==> config.mk <==
export PLATFORM = asap7
export DESIGN_NAME = vpe_fetch_scheduler_flat
export DESIGN_NICKNAME = d
export VERILOG_FILES = /design/src/rtl/vpe_fetch_scheduler_if.sv /design/src/rtl/vpe_fetch_scheduler.sv /design/src/flat_wrapper.sv
export SDC_FILE = /design/constraint.sdc
export NUM_CORES = 1
export LEC_CHECK = 0
export BUFFER_PORTS_ARGS = -buffer_cell BUFx2_ASAP7_75t_R
export CAP_MARGIN = 20
export CORE_ASPECT_RATIO = 2
export CORE_MARGIN = 2
export CORE_UTILIZATION = 47
export CORNER = WC
export CTS_BUF_LIST = BUFx8_ASAP7_75t_R
export CTS_CLUSTER_SIZE = 25
export DETAILED_ROUTE_END_ITERATION = 10
export MAX_ROUTING_LAYER = M5
export PLACE_DENSITY = 0.78
export SLEW_MARGIN = 5
export SYNTH_ARGS = -nofsm -noshare
export SYNTH_HDL_FRONTEND = slang
export SYNTH_SLANG_ARGS = --single-unit
==> constraint.sdc <==
# times in ps, capacitances in fF
create_clock -name clk_octo -period 1570 [get_ports clk_octo]
set_input_delay 235.5 -clock clk_octo [delete_from_list [all_inputs] [get_ports clk_octo]]
set_output_delay 235.5 -clock clk_octo [all_outputs]
set_load 0.5 [all_outputs]
==> src/rtl/vpe_fetch_scheduler_if.sv <==
// Bundle of feature-mux, lane and result signals around the VPE fetch scheduler.
// The master modport is the scheduler; the slave modport is its environment.
interface vpe_fetch_scheduler_if;
  logic         i_feat_pending;
  logic         o_fetch;
  logic [255:0] i_feature;
  logic [7:0]   i_mux_valid;
  logic [3:0]   o_lane_load;
  logic [255:0] o_lane_feature;
  logic [7:0]   o_lane_mux;
  logic [3:0]   i_lane_done;
  logic [15:0]  i_lane_res;
  logic [3:0]   o_inf_res;
  logic         o_inf_res_valid;
  logic [3:0]   o_lane_busy;
  logic [7:0]   o_timeout_cnt;

  modport master (
    input  i_feat_pending, i_feature, i_mux_valid, i_lane_done, i_lane_res,
    output o_fetch, o_lane_load, o_lane_feature, o_lane_mux,
           o_inf_res, o_inf_res_valid, o_lane_busy, o_timeout_cnt
  );

  modport slave (
    output i_feat_pending, i_feature, i_mux_valid, i_lane_done, i_lane_res,
    input  o_fetch, o_lane_load, o_lane_feature, o_lane_mux,
           o_inf_res, o_inf_res_valid, o_lane_busy, o_timeout_cnt
  );
endinterface

==> src/rtl/vpe_fetch_scheduler.sv <==
// VPE fetch scheduler: fetches features from the feature mux, dispatches them
// round-robin to four lanes, and retires lane results in dispatch order.
module vpe_fetch_scheduler #(
  parameter int N_LANES = 4,
  parameter int TIMEOUT = 15
) (
  input  logic                   clk_octo,
  input  logic                   rst_octo,
  vpe_fetch_scheduler_if.master  bus
);

  localparam int             CNT_W = $clog2(TIMEOUT + 1);
  localparam logic [CNT_W-1:0] TMO_V = CNT_W'(TIMEOUT);

  localparam logic [1:0] S_IDLE = 2'd0;
  localparam logic [1:0] S_REQ  = 2'd1;
  localparam logic [1:0] S_WAIT = 2'd2;
  localparam logic [1:0] S_LOAD = 2'd3;

  logic [1:0]               state_q, state_d;
  logic [1:0]               dp_q, dp_d;
  logic [1:0]               rp_q, rp_d;
  logic [CNT_W-1:0]         wait_cnt_q, wait_cnt_d;
  logic [7:0]               timeout_cnt_q, timeout_cnt_d;
  logic [255:0]             lane_feature_q, lane_feature_d;
  logic [7:0]               lane_mux_q, lane_mux_d;
  logic [N_LANES-1:0]       busy_q, busy_d;
  logic [N_LANES-1:0]       done_q, done_d;
  logic [N_LANES-1:0][3:0]  res_q, res_d;
  logic [3:0]               inf_res_q, inf_res_d;
  logic                     inf_res_valid_q, inf_res_valid_d;
  logic [N_LANES-1:0]       busy_set;

  function automatic logic [7:0] sat_inc8(input logic [7:0] v);
    return (v == 8'hFF) ? v : v + 8'd1;
  endfunction

  // Fetch FSM: request, wait for mux data with timeout, then load the lane at dp.
  always_comb begin
    state_d        = state_q;
    dp_d           = dp_q;
    wait_cnt_d     = wait_cnt_q;
    timeout_cnt_d  = timeout_cnt_q;
    lane_feature_d = lane_feature_q;
    lane_mux_d     = lane_mux_q;
    busy_set       = '0;
    case (state_q)
      S_IDLE: begin
        if (bus.i_feat_pending && !busy_q[dp_q]) state_d = S_REQ;
      end
      S_REQ: begin
        wait_cnt_d = '0;
        state_d    = S_WAIT;
      end
      S_WAIT: begin
        if (bus.i_mux_valid != 8'd0) begin
          lane_feature_d = bus.i_feature;
          lane_mux_d     = bus.i_mux_valid;
          state_d        = S_LOAD;
        end else begin
          wait_cnt_d = wait_cnt_q + CNT_W'(1);
          if (wait_cnt_d == TMO_V) begin
            timeout_cnt_d = sat_inc8(timeout_cnt_q);
            state_d       = S_IDLE;
          end
        end
      end
      default: begin
        busy_set[dp_q] = 1'b1;
        dp_d           = dp_q + 2'd1;
        state_d        = S_IDLE;
      end
    endcase
  end

  // Lane bookkeeping: latch done strobes of busy lanes, retire strictly at rp.
  always_comb begin
    busy_d          = busy_q | busy_set;
    done_d          = done_q;
    res_d           = res_q;
    rp_d            = rp_q;
    inf_res_d       = inf_res_q;
    inf_res_valid_d = 1'b0;
    for (int k = 0; k < N_LANES; k++) begin
      if (bus.i_lane_done[k] && busy_q[k]) begin
        res_d[k]  = bus.i_lane_res[4*k +: 4];
        done_d[k] = 1'b1;
      end
    end
    // Retire is evaluated last so its clear of busy/done always takes effect.
    if (done_q[rp_q]) begin
      inf_res_d       = res_q[rp_q];
      inf_res_valid_d = 1'b1;
      busy_d[rp_q]    = 1'b0;
      done_d[rp_q]    = 1'b0;
      rp_d            = rp_q + 2'd1;
    end
  end

  // State registers; reset also discards any in-flight feature.
  always_ff @(posedge clk_octo or posedge rst_octo) begin
    if (rst_octo) begin
      state_q         <= S_IDLE;
      dp_q            <= '0;
      rp_q            <= '0;
      wait_cnt_q      <= '0;
      timeout_cnt_q   <= '0;
      lane_feature_q  <= '0;
      lane_mux_q      <= '0;
      busy_q          <= '0;
      done_q          <= '0;
      res_q           <= '0;
      inf_res_q       <= '0;
      inf_res_valid_q <= 1'b0;
    end else begin
      state_q         <= state_d;
      dp_q            <= dp_d;
      rp_q            <= rp_d;
      wait_cnt_q      <= wait_cnt_d;
      timeout_cnt_q   <= timeout_cnt_d;
      lane_feature_q  <= lane_feature_d;
      lane_mux_q      <= lane_mux_d;
      busy_q          <= busy_d;
      done_q          <= done_d;
      res_q           <= res_d;
      inf_res_q       <= inf_res_d;
      inf_res_valid_q <= inf_res_valid_d;
    end
  end

  assign bus.o_fetch         = (state_q == S_REQ);
  assign bus.o_lane_load     = (state_q == S_LOAD) ? (4'b0001 << dp_q) : 4'b0000;
  assign bus.o_lane_feature  = lane_feature_q;
  assign bus.o_lane_mux      = lane_mux_q;
  assign bus.o_inf_res       = inf_res_q;
  assign bus.o_inf_res_valid = inf_res_valid_q;
  assign bus.o_lane_busy     = busy_q;
  assign bus.o_timeout_cnt   = timeout_cnt_q;

endmodule

==> src/flat_wrapper.sv <==
// flat-port wrapper written by rule: the top's interface ports become plain ports
module vpe_fetch_scheduler_flat 
#(
  parameter int N_LANES = 4,
  parameter int TIMEOUT = 15
)
  (clk_octo, rst_octo, bus_i_feat_pending, bus_i_feature, bus_i_mux_valid, bus_i_lane_done, bus_i_lane_res, bus_o_fetch, bus_o_lane_load, bus_o_lane_feature, bus_o_lane_mux, bus_o_inf_res, bus_o_inf_res_valid, bus_o_lane_busy, bus_o_timeout_cnt);
  vpe_fetch_scheduler_if bus_i ();
  input  logic clk_octo;
  input  logic rst_octo;
  input wire logic [$bits(bus_i.i_feat_pending)-1:0] bus_i_feat_pending;
  input wire logic [$bits(bus_i.i_feature)-1:0] bus_i_feature;
  input wire logic [$bits(bus_i.i_mux_valid)-1:0] bus_i_mux_valid;
  input wire logic [$bits(bus_i.i_lane_done)-1:0] bus_i_lane_done;
  input wire logic [$bits(bus_i.i_lane_res)-1:0] bus_i_lane_res;
  output wire logic [$bits(bus_i.o_fetch)-1:0] bus_o_fetch;
  output wire logic [$bits(bus_i.o_lane_load)-1:0] bus_o_lane_load;
  output wire logic [$bits(bus_i.o_lane_feature)-1:0] bus_o_lane_feature;
  output wire logic [$bits(bus_i.o_lane_mux)-1:0] bus_o_lane_mux;
  output wire logic [$bits(bus_i.o_inf_res)-1:0] bus_o_inf_res;
  output wire logic [$bits(bus_i.o_inf_res_valid)-1:0] bus_o_inf_res_valid;
  output wire logic [$bits(bus_i.o_lane_busy)-1:0] bus_o_lane_busy;
  output wire logic [$bits(bus_i.o_timeout_cnt)-1:0] bus_o_timeout_cnt;
  assign bus_i.i_feat_pending = bus_i_feat_pending;
  assign bus_i.i_feature = bus_i_feature;
  assign bus_i.i_mux_valid = bus_i_mux_valid;
  assign bus_i.i_lane_done = bus_i_lane_done;
  assign bus_i.i_lane_res = bus_i_lane_res;
  assign bus_o_fetch = bus_i.o_fetch;
  assign bus_o_lane_load = bus_i.o_lane_load;
  assign bus_o_lane_feature = bus_i.o_lane_feature;
  assign bus_o_lane_mux = bus_i.o_lane_mux;
  assign bus_o_inf_res = bus_i.o_inf_res;
  assign bus_o_inf_res_valid = bus_i.o_inf_res_valid;
  assign bus_o_lane_busy = bus_i.o_lane_busy;
  assign bus_o_timeout_cnt = bus_i.o_timeout_cnt;
  vpe_fetch_scheduler #(.N_LANES(N_LANES), .TIMEOUT(TIMEOUT)) u_core (.clk_octo(clk_octo), .rst_octo(rst_octo), .bus(bus_i));
endmodule
# == Word level (Yosys, flattened, before mapping) ==
# Index checks and enable logic that the tools add are counted.
# classes
n_reduce_logical,16
n_bitwise,6
muxes,25
n_shift,1
magnitude_cmp,4
n_eq_ne,8
add_sub_neg,4
# ops
operator,n
4-bit two-way mux,6
1-bit two-way mux,9
8-bit by 1-bit adder with 8-bit output (second input constant),1
4-bit AND,2
4-bit binary-select mux with 2-bit select,1
8-bit == test (second input constant),1
4-bit case mux with 2 select lines,1
8-bit nonzero test,1
1-bit logical AND,7
2-bit by 3-bit less-than comparator with 1-bit output (second input constant),2
2-bit two-way mux,3
2-bit case mux with 3 select lines,1
2-bit AND reduction,3
2-bit by 1-bit adder with 2-bit output (second input constant),2
4-bit by 1-bit adder with 4-bit output (second input constant),1
1-bit binary-select mux with 2-bit select,2
1-bit demux with 2-bit select,2
2-bit == test (second input constant),2
4-bit == test (second input constant),1
2-bit by 1-bit >= comparator with 1-bit output (second input constant),2
4-bit NOT,1
4-bit OR,1
4-bit AND reduction,1
1-bit by 2-bit left shift with 4-bit output (first input constant),1
other kinds (9),10
# totals
elab_cells,79
input_bits,287
output_inout_bits,286
register_bits,311

# == Longest topological paths before layout ==
# Gate-level depths: netlist of the first run.
# logic_depth
word_depth,8
ltp_mapped,7
depth_no_buf,4

# == Least setup slack after synthesis of the first run ==
# No wires, ideal clock.
# synth_path
kind,input port to flip-flop
from,input port bus_i_mux_valid[2]
to,register u_core.timeout_cnt_q[1] (netlist: u_core.bus.o_timeout_cnt[1])
path_buffers,0
setup_ps,34.2
cell_stages,4
required_ps,1535.8
arrival_time_ps,505.7
path_slack_ps,1030.1
path_cell_list,OR4x1 OR4x2 OR4x2 XNOR2x2
# synth_between
elab_chain_len,3
# synth_lines
element,line,rtl
from (decl),flat_wrapper.sv:13,input wire logic [$bits(bus_i.i_mux_valid)-1:0] bus_i_mux_valid;
8-bit nonzero test,vpe_fetch_scheduler.sv:56,if (bus.i_mux_valid != 8'd0) begin
1-bit NOT (no line),--,
4-bit AND reduction (no line),--,
to (signal assigned),vpe_fetch_scheduler.sv:120,timeout_cnt_q <= timeout_cnt_d;
to (decl),vpe_fetch_scheduler.sv:24,"logic [7:0] timeout_cnt_q, timeout_cnt_d;"
# Every way passes these cells.
# A chain may end at the register's enable or synchronous reset.

# == Worst setup path after layout of the first run ==
# layout_path
from,input port bus_i_mux_valid[5]
to,register u_core.lane_feature_q[29] (netlist: u_core.bus.o_lane_feature[29])
# layout_between
elab_chain_len,2
# layout_lines
element,line,rtl
8-bit nonzero test,vpe_fetch_scheduler.sv:56,
2-bit AND reduction (no line),--,
to (signal assigned),vpe_fetch_scheduler.sv:121,lane_feature_q <= lane_feature_d;
to (decl),vpe_fetch_scheduler.sv:25,"logic [255:0] lane_feature_q, lane_feature_d;"
# Every way passes these cells.

==> reports/qor.txt, run 1 <==
setup repair after global routing missed its margin: no
M4 Wirelength: 1.251 mm
Startpoint Class: input port
Fin Setup TNS: 0 ps
Initial Utilization: 47.87%
1st-iter DRT viols: 399
pwr/cell area: 3716 mW/mm^2
Slew Limit Fails: 0
Post-route DRC: 0
WL M3: 2.403 mm
clock sinks: 311
# setup viols final: 0
Tcrit/Tclk final: 47.91%
worst-path fanout max: 89
Setup Fix Bufs, Post-CTS: 0
CP arrival: 834 ps
Die Ht: 33.29 um
Worst-path clk slew: 22 ps
CTS Buf Count: 35
Routed WL: 5.889 mm
TritonCTS clock tree: built
first-pass GRT wire length: 8.572 mm
max_slew headroom: 16.60%
most frequent cell after synthesis: DFFASRHQNx1
fin nets: 2513
WP buf/inv: 3
Final GP Congestion: 0.6656
CTS root buf: BUFx8
DP Wirelength: 4.706 mm
Avg Vias per Cell: 6.254
worst min-delay path class: flip-flop to flip-flop
WL/cell: 2.394 um
final hold vios: 0
share of flip-flops with an asynchronous set or reset: 100.0%
worst r2r src: u_core.state_q[1]
Synth cell types: 31
synthesized flop and latch total: 311
Total GRT Usage: 14.37%
area leader, netlist: DFFASRHQNx1
share of cells above drive strength 1: 53.74%
ant diodes: 0
via count of the first global-routing pass: 14390
synthesized area per cell: 0.1483 sq um
top cells by area, synth: DFFASRHQNx1, OA21x2, OR2x2
Crit Path Class: input port to flip-flop
worst-path cell chain: BUFx2 > OR4x1 > OA211x2 > BUFx6f > BUFx5 > OR2x2 > OA21x2
CP startpoint: bus_i_mux_valid[5]
P&R area growth vs syn: 32.49%
# IOs: 573
largest net degree at the start of global routing: 95
Seq/Total Area, Yosys: 58.47%
Max Freq: 1.329 GHz
Synth top cells by count: DFFASRHQNx1, INVx1, OA21x2, OR2x2, BUFx2
synthesis warning total: 1
Worst Tran Pin Value: 266.9 ps
critical hold path startpoint: u_core.done_q[1]
Max VDD drop: 1463 uV
static leakage: 2455 nW
status: completed
Clock Latency Late Sink: 115 ps
crit end category: flip-flop
Crit-path slowest cell: OA211x2
Worst Path Required: 1652 ps
hold buffers post-CTS: 0
via count: 15390
min cycle time layout: 752.2 ps
clock buffer depth: 3
Max-cap violations: 0
1st-pass router iterations: 4
Final ANT Viol Nets: 0
Top FF cell, synth: DFFASRHQNx1
Core Region: 421.2 sq um
# rows: 107
H-tree depth: 2
Syn Inst Count: 1360
Fin Clk Skew: 6.528 ps
top-area cell type share of the netlist area: 58.47%
die area: 620.8 sq um
# resized after CTS: 0
total global routing overflow: 0
mapped cell area: 201.6 sq um
largest delay contributor family on the critical path: buffers and inverters
Tot Pwr: 992.8 uW
IO buf count: 572
max incr delay on CP: 153 ps
WL M2: 1.900 mm
Horiz. Die Dim: 18.65 um
filler cell count: 2122
==> report_power, final <==
group          switching, mW  internal [mW]  total, mW
clock network         0.0611         0.0705      0.132
registers             0.0326          0.327      0.360
logic                  0.210          0.289      0.501
==> cells by family after synthesis <==
kind of cell | count (synthesis) | synth area share [%]
buf+inv | 370 | 9.168
simple gates | 345 | 15.20
compound gates | 326 | 16.58
flops | 311 | 58.47
xor+xnor | 7 | 0.5640
other cells | 1 | 0.02169
==> per-layer routing <==
layer	part of all wire, %	vias to the layer above	global-route usage [%]
M7	0	-	-
M6	0	0	-
M5	5.7	0	3.959
M4	21	234	9.356
M3	41	1417	19.09
M2	32	8194	22.94
M1	-	5541	-
==> placed cells by master, fill, tap and decap left out, types with 9 or more instances in the layout <==
cell type and instances:
BUFx8 41, DFFASRHQNx1 311, AO21x1 19, OR3x1 10, OR2x2 268, AND3x1 9
OA21x2 285, BUFx2 575, NAND2x1 26, INVx1 319, OA211x2 9, TIEHIx1 311
NOR2x1 12
==> metrics by stage <==
step	cells	instance area [sq um]	setup WS, ps	hold WS (ps)	utilization (%)
floorplan	1670	215.2	589.4	81.74	-
global placement	2403	259.3	714.6	85.13	61.55
detailed placement	2403	259.3	701.7	87.17	61.55
CTS	2460	267.2	825.8	87.18	63.43
global route	2460	267.2	799.0	89.93	63.43
finish	2460	267.2	817.8	86.70	63.43
==> worst paths after layout <==
kind | end | slack [ps] | cells after the start
max | u_core.bus.o_lane_feature[29] | 818 | 7
min in group asynchronous | u_core.bus.o_lane_feature[56] | 175 | 2
max reg2reg | u_core.bus.o_lane_feature[29] | 840 | 6
max in group asynchronous | u_core.rp_q[1] | 979 | 4
min reg2reg | u_core.done_q[1] | 87 | 1
min | u_core.done_q[1] | 87 | 1
==> state kept, by name (all words and copies together) (netlist names) <==
| name | count |
|---|---|
| u_core.bus.o_lane_feature | 256 |
| u_core.res_q | 16 |
| u_core.bus.o_lane_mux | 8 |
| u_core.bus.o_timeout_cnt | 8 |
| u_core.bus.o_inf_res | 4 |
| u_core.bus.o_lane_busy | 4 |
| u_core.done_q | 4 |
| u_core.wait_cnt_q | 4 |
| u_core.dp_q | 2 |
| u_core.rp_q | 2 |
| u_core.state_q | 2 |
| u_core.bus.o_inf_res_valid | 1 |
==> cell type report <==
cell class	instances	area (sq um)	share of cell area (%)
inverters	305	13.41	5.021
clock buffers	41	7.173	2.685
flip-flops and latches	311	117.9	44.13
well taps	214	6.240	2.336
tie cells	311	13.60	5.092
repair buffers	584	42.91	16.06
clock inverters	16	0.7144	0.2674
multi-input cells	678	65.22	24.41
Note: power is estimated with default switching activity, not from simulation.
==> run 2, diff against run 1 <==
- CORE_UTILIZATION: 47 -> 52
- PLACE_DENSITY: 0.78 -> 0.82
- clock period: 1570 -> 730 ps (I/O delays scaled with it)
==> reports/qor.txt, run 2 (synthesis results as in run 1) <==
status: finished with violations
failing checks: max-slew violations
r2r setup slk: 203 ps (-637 ps)
first-pass GRT wire length: 8.453 mm (-1.4%)
WL/cell: 2.355 um (-1.6%)
WHS: 26.42 ps (-60.28 ps)
Comb power frac: 50.0% (-0.5 points)
hold buffers post-CTS: 0 (unchanged)
setup slack after layout: 203.3 ps (-614.5 ps)
leading cell types in the layout, fill and taps excluded: BUFx2, INVx1, DFFASRHQNx1, TIEHIx1, OA21x2
die area: 570.8 sq um (-8.0%)
fin cells: 2456 (-0.16%)
Worst Tran Pin Value: 324.4 ps (+57.53 ps)
# resized after CTS: 0 (unchanged)
Routed WL: 5.783 mm (-1.8%)
Crit Path Class: flip-flop to flip-flop
CTS Buf Count: 34 (-2.9%)
# rows: 102 (-4.7%)
Clock Latency Late Sink: 116 ps (about the same)
IO buf count: 572 (unchanged)
Fin Clk Skew: 8.906 ps (+2.377 ps)
via count of the first global-routing pass: 14090 (-2.1%)
Initial Utilization: 52.96% (+5.1 points)
Die Ht: 31.85 um (-4.3%)
1st-pass router iterations: 4 (unchanged)
Core Region: 380.7 sq um (-9.6%)
max reg flops: 256 (unchanged)
CTS root buf: BUFx8
H-tree depth: 2 (unchanged)
Avg Vias per Cell: 6.187 (-1.1%)
worst-path fanout max: 108 (+21%)
setup repair after global routing missed its margin: no
Placed Cells: 2398 (-0.21%)
pwr/cell area: 8045 mW/mm^2 (+120%)
Fin Setup TNS: 0 ps (unchanged)
total global routing overflow: 0 (unchanged)
# IOs: 573 (unchanged)
# setup viols final: 0 (unchanged)
final instance area: 268.4 sq um (+0.46%)
Startpoint Class: flip-flop
sequential share of power: 35.8% (-0.5 points)
most common cell after layout, fill and taps aside: BUFx2
clock sinks: 311 (unchanged)
Total GRT Usage: 15.41% (+1.0 points)
Tot Pwr: 2.159 mW (+120%)
Int Power: 1.501 mW (+120%)
worst min-delay path class: input port to flip-flop
via count: 15200 (-1.2%)
DP Worst Slack: 179.9 ps (-521.7 ps)
fin nets: 2517 (+0.16%)
Max-cap violations: 0 (unchanged)
DP Wirelength: 4.632 mm (-1.6%)
Area after DPL: 259.5 sq um (about the same)
share of cells above drive strength 1: 54.17% (+0.43 points)
Worst Path Required: 811 ps (-841 ps)
final hold vios: 0 (unchanged)
1st-iter DRT viols: 320 (-20%)
static leakage: 2488 nW (+1.3%)
Max Freq: 1.899 GHz
min cycle time layout: 526.7 ps
Psw: 655.9 uW (+120%)
crit end category: flip-flop
Post-route DRC: 0 (unchanged)
Horiz. Die Dim: 17.92 um (-3.9%)
P&R area growth vs syn: 33.11%
Slew Limit Fails: 19 (+19)
max_slew headroom: -1.378% (-18 points)
CP arrival: 607 ps (-226 ps)
clock share of power: 14.3% (+1.0 points)
Tcrit/Tclk final: 72.15%
largest net degree at the start of global routing: 109 (+15%)
ant diodes: 0 (unchanged)
Setup Fix Bufs, Post-CTS: 0 (unchanged)
TritonCTS clock tree: built
Final ANT Viol Nets: 0 (unchanged)
sw frac: 30.38% (-0.23 points)
filler cell count: 1903 (-10%)
Final GP Congestion: 0.6559 (-1.5%)
Util after Layout: 70.50% (+7.1 points)
Max VDD drop: 3448 uV (+140%)
clock buffer depth: 3 (unchanged)
Worst-path clk slew: 26 ps (+4 ps)
==> run 2: final timing paths <==
path,to,cells after the start,startpoint
worst max register to register,u_core.bus.o_lane_feature[89],4,u_core.state_q[0]
worst min register to register,u_core.done_q[1],1,u_core.done_q[1]
worst max-delay path,u_core.bus.o_lane_feature[89],4,u_core.state_q[0]
max in group asynchronous,u_core.bus.o_lane_feature[31],3,rst_octo
worst min-delay path,u_core.bus.o_lane_feature[182],2,bus_i_feature[182]
min in group asynchronous,u_core.bus.o_lane_feature[81],2,rst_octo
==> run 2: power groups by stage <==
| stage | Clock, mW | Sequential [mW] | Combinational, mW |
|---|---|---|---|
| 3_5_place_dp | 0 | 0.783 | 1.08 |
| 6_report | 0.308 | 0.772 | 1.08 |
| 4_1_cts | 0.311 | 0.773 | 1.08 |
| 5_1_grt | 0.323 | 0.782 | 1.14 |
| 3_3_place_gp | 0 | 0.779 | 1.06 |
| 2_1_floorplan | 0 | 0.768 | 0.793 |
==> run 2: area by class of cell <==
class | count | area (sq um) | area share, %
timing repair buffer | 589 | 43.38 | 16.16
tap | 204 | 5.949 | 2.216
inverter | 305 | 13.49 | 5.025
sequential | 311 | 117.9 | 43.92
clock inverter | 10 | 0.4811 | 0.1793
tie | 311 | 13.60 | 5.068
clock buffer | 48 | 8.398 | 3.129
multi-input combinational | 678 | 65.22 | 24.30
==> run 2: routing by layer <==
layer / GRT usage, % / vias up / routed length [um]
M3: 20.74 / 1432 / 2385
M4: 10.33 / 216 / 1260
M5: 3.973 / 0 / 312
M6: - / 0 / 0
M2: 24.08 / 7996 / 1825
M7: - / - / 0
M1: - / 5552 / -
==> run 2: worst max-delay path, cell delays in order, from the launching register on <==
cell	delay, ps
DFFASRHQNx1	124
INVx1	55
OR3x1	67
BUFx6f	78
OA21x2	79
==> run 3, diff against run 2 <==
- ABC_AREA: unset -> 1
- CORE_UTILIZATION: 52 -> 53
- PLACE_DENSITY: 0.82 -> 0.83
- clock period: 730 -> 520 ps (I/O delays scaled with it)
==> reports/qor.txt, run 3 <==
most common cell after layout, fill and taps aside: BUFx2
Worst-path clk slew: 24 ps (-2 ps)
R2R depth: 6 (+2)
P&R area growth vs syn: 41.68%
worst-path cell chain: NOR2x1 > AND3x1 > BUFx2
Top FF cell, synth: DFFASRHQNx1
Clock Latency Late Sink: 114 ps (about the same)
via count: 16940 (+11%)
# IOs: 573 (unchanged)
largest delay contributor family on the critical path: flip-flops
worst-path fanout max: 6 (-94%)
synthesized flop and latch total: 311 (unchanged)
WL/cell: 2.232 um (-5.2%)
largest net degree at the start of global routing: 81 (-26%)
Total GRT Usage: 16.33% (+0.92 points)
static leakage: 2646 nW (+6.4%)
Crit. path cell count: 3 (-1)
1st-iter DRT viols: 403 (+26%)
reg2reg end: u_core.bus.o_lane_feature[44]
Routed WL: 6.167 mm (+6.6%)
Crit Path Class: flip-flop to output pin
synthesis warning total: 1 (unchanged)
Slew Limit Fails: 0 (-19)
area leader, netlist: DFFASRHQNx1
pwr/cell area: 10350 mW/mm^2 (+29%)
1st-pass router iterations: 4 (unchanged)
CP arrival: 390 ps (-218 ps)
Synth cell types: 27 (-13%)
Util after Layout: 76.25% (+5.8 points)
CP Capture Point: bus_o_lane_load[3]
Int Power: 1.976 mW (+32%)
share of flip-flops with an asynchronous set or reset: 100.0% (unchanged)
TritonCTS clock tree: built
Crit-path slowest cell: DFFASRHQNx1
Initial Utilization: 53.82% (+0.86 points)
top cells by area, synth: DFFASRHQNx1, OA21x2, NAND2x1
sw frac: 34.40% (+4.0 points)
top-area cell type share of the netlist area: 57.31% (-1.2 points)
worst min-delay path class: input port to asynchronous set/reset pin
share of cells above drive strength 1: 48.42% (-5.8 points)
Worst Path Required: 442 ps (-369 ps)
Psw: 1.038 mW (+58%)
clock sinks: 311 (unchanged)
Final GP Congestion: 0.6697 (+2.1%)
GR peak layer: M2
crit end category: output pin
most frequent cell after synthesis: DFFASRHQNx1
Seq/Total Area, Yosys: 57.31% (-1.2 points)
Startpoint Class: flip-flop
synthesized area per cell: 0.1503 sq um (+1.3%)
die area: 571.3 sq um (about the same)
Syn Inst Count: 1369 (+0.66%)
max reg flops: 256 (unchanged)
ant diodes: 0 (unchanged)
WP buf/inv: 1 (-1)
worst r2r src: u_core.state_q[0]
CTS Buf Count: 35 (+2.9%)
Worst Tran Pin Value: 189.9 ps (-134.5 ps)
# setup viols final: 0 (unchanged)
status: completed
GR Util M3: 24.77% (+4.0 points)
r2r setup slk: 68 ps (-136 ps)
mapped cell area: 205.7 sq um (+2.0%)
max incr delay on CP: 125 ps (about the same)
min cycle time layout: 467.5 ps
grt M2 use: 26.43% (+2.4 points)
Max Freq: 2.139 GHz
Tcrit/Tclk final: 89.91%
final hold vios: 0 (unchanged)
M4 GRT Util: 6.493% (-3.8 points)
Final ANT Viol Nets: 0 (unchanged)
leading cell types in the layout, fill and taps excluded: BUFx2, DFFASRHQNx1, TIEHIx1, INVx1
Horiz. Die Dim: 17.93 um (about the same)
setup repair after global routing missed its margin: no
fin nets: 2827 (+12%)
CTS root buf: BUFx8
CP startpoint: u_core.state_q[0]
IO buf count: 572 (unchanged)
Max VDD drop: 5494 uV (+59%)
Fin Clk Skew: 7.731 ps (-1.174 ps)
clock share of power: 13.8% (-0.5 points)
Fin Setup TNS: 0 ps (unchanged)
Core Region: 382.2 sq um (+0.39%)
Comb power frac: 46.8% (-3.2 points)
DP Wirelength: 4.463 mm (-3.7%)
via count of the first global-routing pass: 16030 (+14%)
total global routing overflow: 0 (unchanged)
max_slew headroom: 40.65% (+42 points)
Setup Fix Bufs, Post-CTS: 0 (unchanged)
first-pass GRT wire length: 9.121 mm (+7.9%)
H-tree depth: 2 (unchanged)
Avg Vias per Cell: 6.131 (-0.90%)
Die Ht: 31.86 um (about the same)
Synth top cells by count: DFFASRHQNx1, INVx1, NAND2x1, OA21x2, NOR2x1
clock buffer depth: 3 (unchanged)
Post-route DRC: 0 (unchanged)
sequential share of power: 39.4% (+3.6 points)
# rows: 102 (unchanged)
Max-cap violations: 0 (unchanged)
[run 3: repair_timing]
item | in CTS | in global routing
hold endpoints to repair | 330 | 0
resized for setup | 0 | 0
hold buffers | 282 | 0
[run 3: worst register-to-register path: stages (launching register included)]
cell         delay (ps)
DFFASRHQNx1         125
NAND2x2              44
INVx3                22
OAI21x1              20
BUFx6f               49
BUFx6f               83
OA21x2               76
[run 3: cell type report]
class / instances / area, sq um
Sequential cell: 311 / 117.9
Fill cell: 1527 / 90.76
Multi-Input combinational cell: 692 / 66.76
Timing Repair Buffer: 886 / 65.39
Tie cell: 311 / 13.60
Inverter: 303 / 13.53
Clock buffer: 44 / 7.698
Tap cell: 204 / 5.949
Clock inverter: 12 / 0.6124
[run 3: power groups by stage]
stage	Combinational (mW)	Sequential, mW	Clock, mW
final	1.41	1.19	0.416
after global routing	1.48	1.20	0.436
after CTS	1.40	1.18	0.419
after detailed placement	1.36	1.19	0
after global placement	1.34	1.19	0
after floorplan	1.03	1.16	0
[run 3: metal layers]
layer | up-vias | wire [um]
M5 | 0 | 350
M7 | - | 0
M4 | 259 | 1073
M3 | 1672 | 2860
M6 | 0 | 0
M2 | 8868 | 1883
M1 | 6142 | -
[run 3: through the flow]
step	total power, mW	instance area (sq um)	setup slack (ps)	hold WS [ps]	instances
after floorplan	2.194	219.3	81.93	83.80	1679
final	3.017	291.4	52.47	14.40	2763
after detailed placement	2.550	262.6	76.25	89.91	2425
after global routing	3.123	291.4	34.52	10.27	2763
after CTS	2.997	291.4	46.43	16.15	2763
after global placement	2.523	262.6	84.38	87.64	2425
[run 3: worst min-delay path by stage]
| stage | from | endpoint | slack (ps) | cells past startpoint |
|---|---|---|---|---|
| floorplan | u_core.wait_cnt_q[2] | u_core.wait_cnt_q[2] | 84 | 1 |
| global placement | u_core.wait_cnt_q[2] | u_core.wait_cnt_q[2] | 88 | 1 |
| detailed placement | u_core.wait_cnt_q[2] | u_core.wait_cnt_q[2] | 90 | 1 |
| CTS | bus_i_lane_res[5] | u_core.res_q[5] | 16 | 3 |
| global route | rst_octo | u_core.bus.o_lane_feature[72] | 10 | 3 |
| finish | rst_octo | u_core.bus.o_lane_feature[72] | 14 | 3 |
[run 3: cells by family after synthesis]
kind of cell,count (synthesis),share of synthesized area [%]
and+or+nand+nor,354,15.29
DFF,311,57.31
other,1,0.02126
xor gates and xnor gates,11,0.8576
buffers and inverters,365,10.21
AOI/OAI and AO/OA,327,16.31
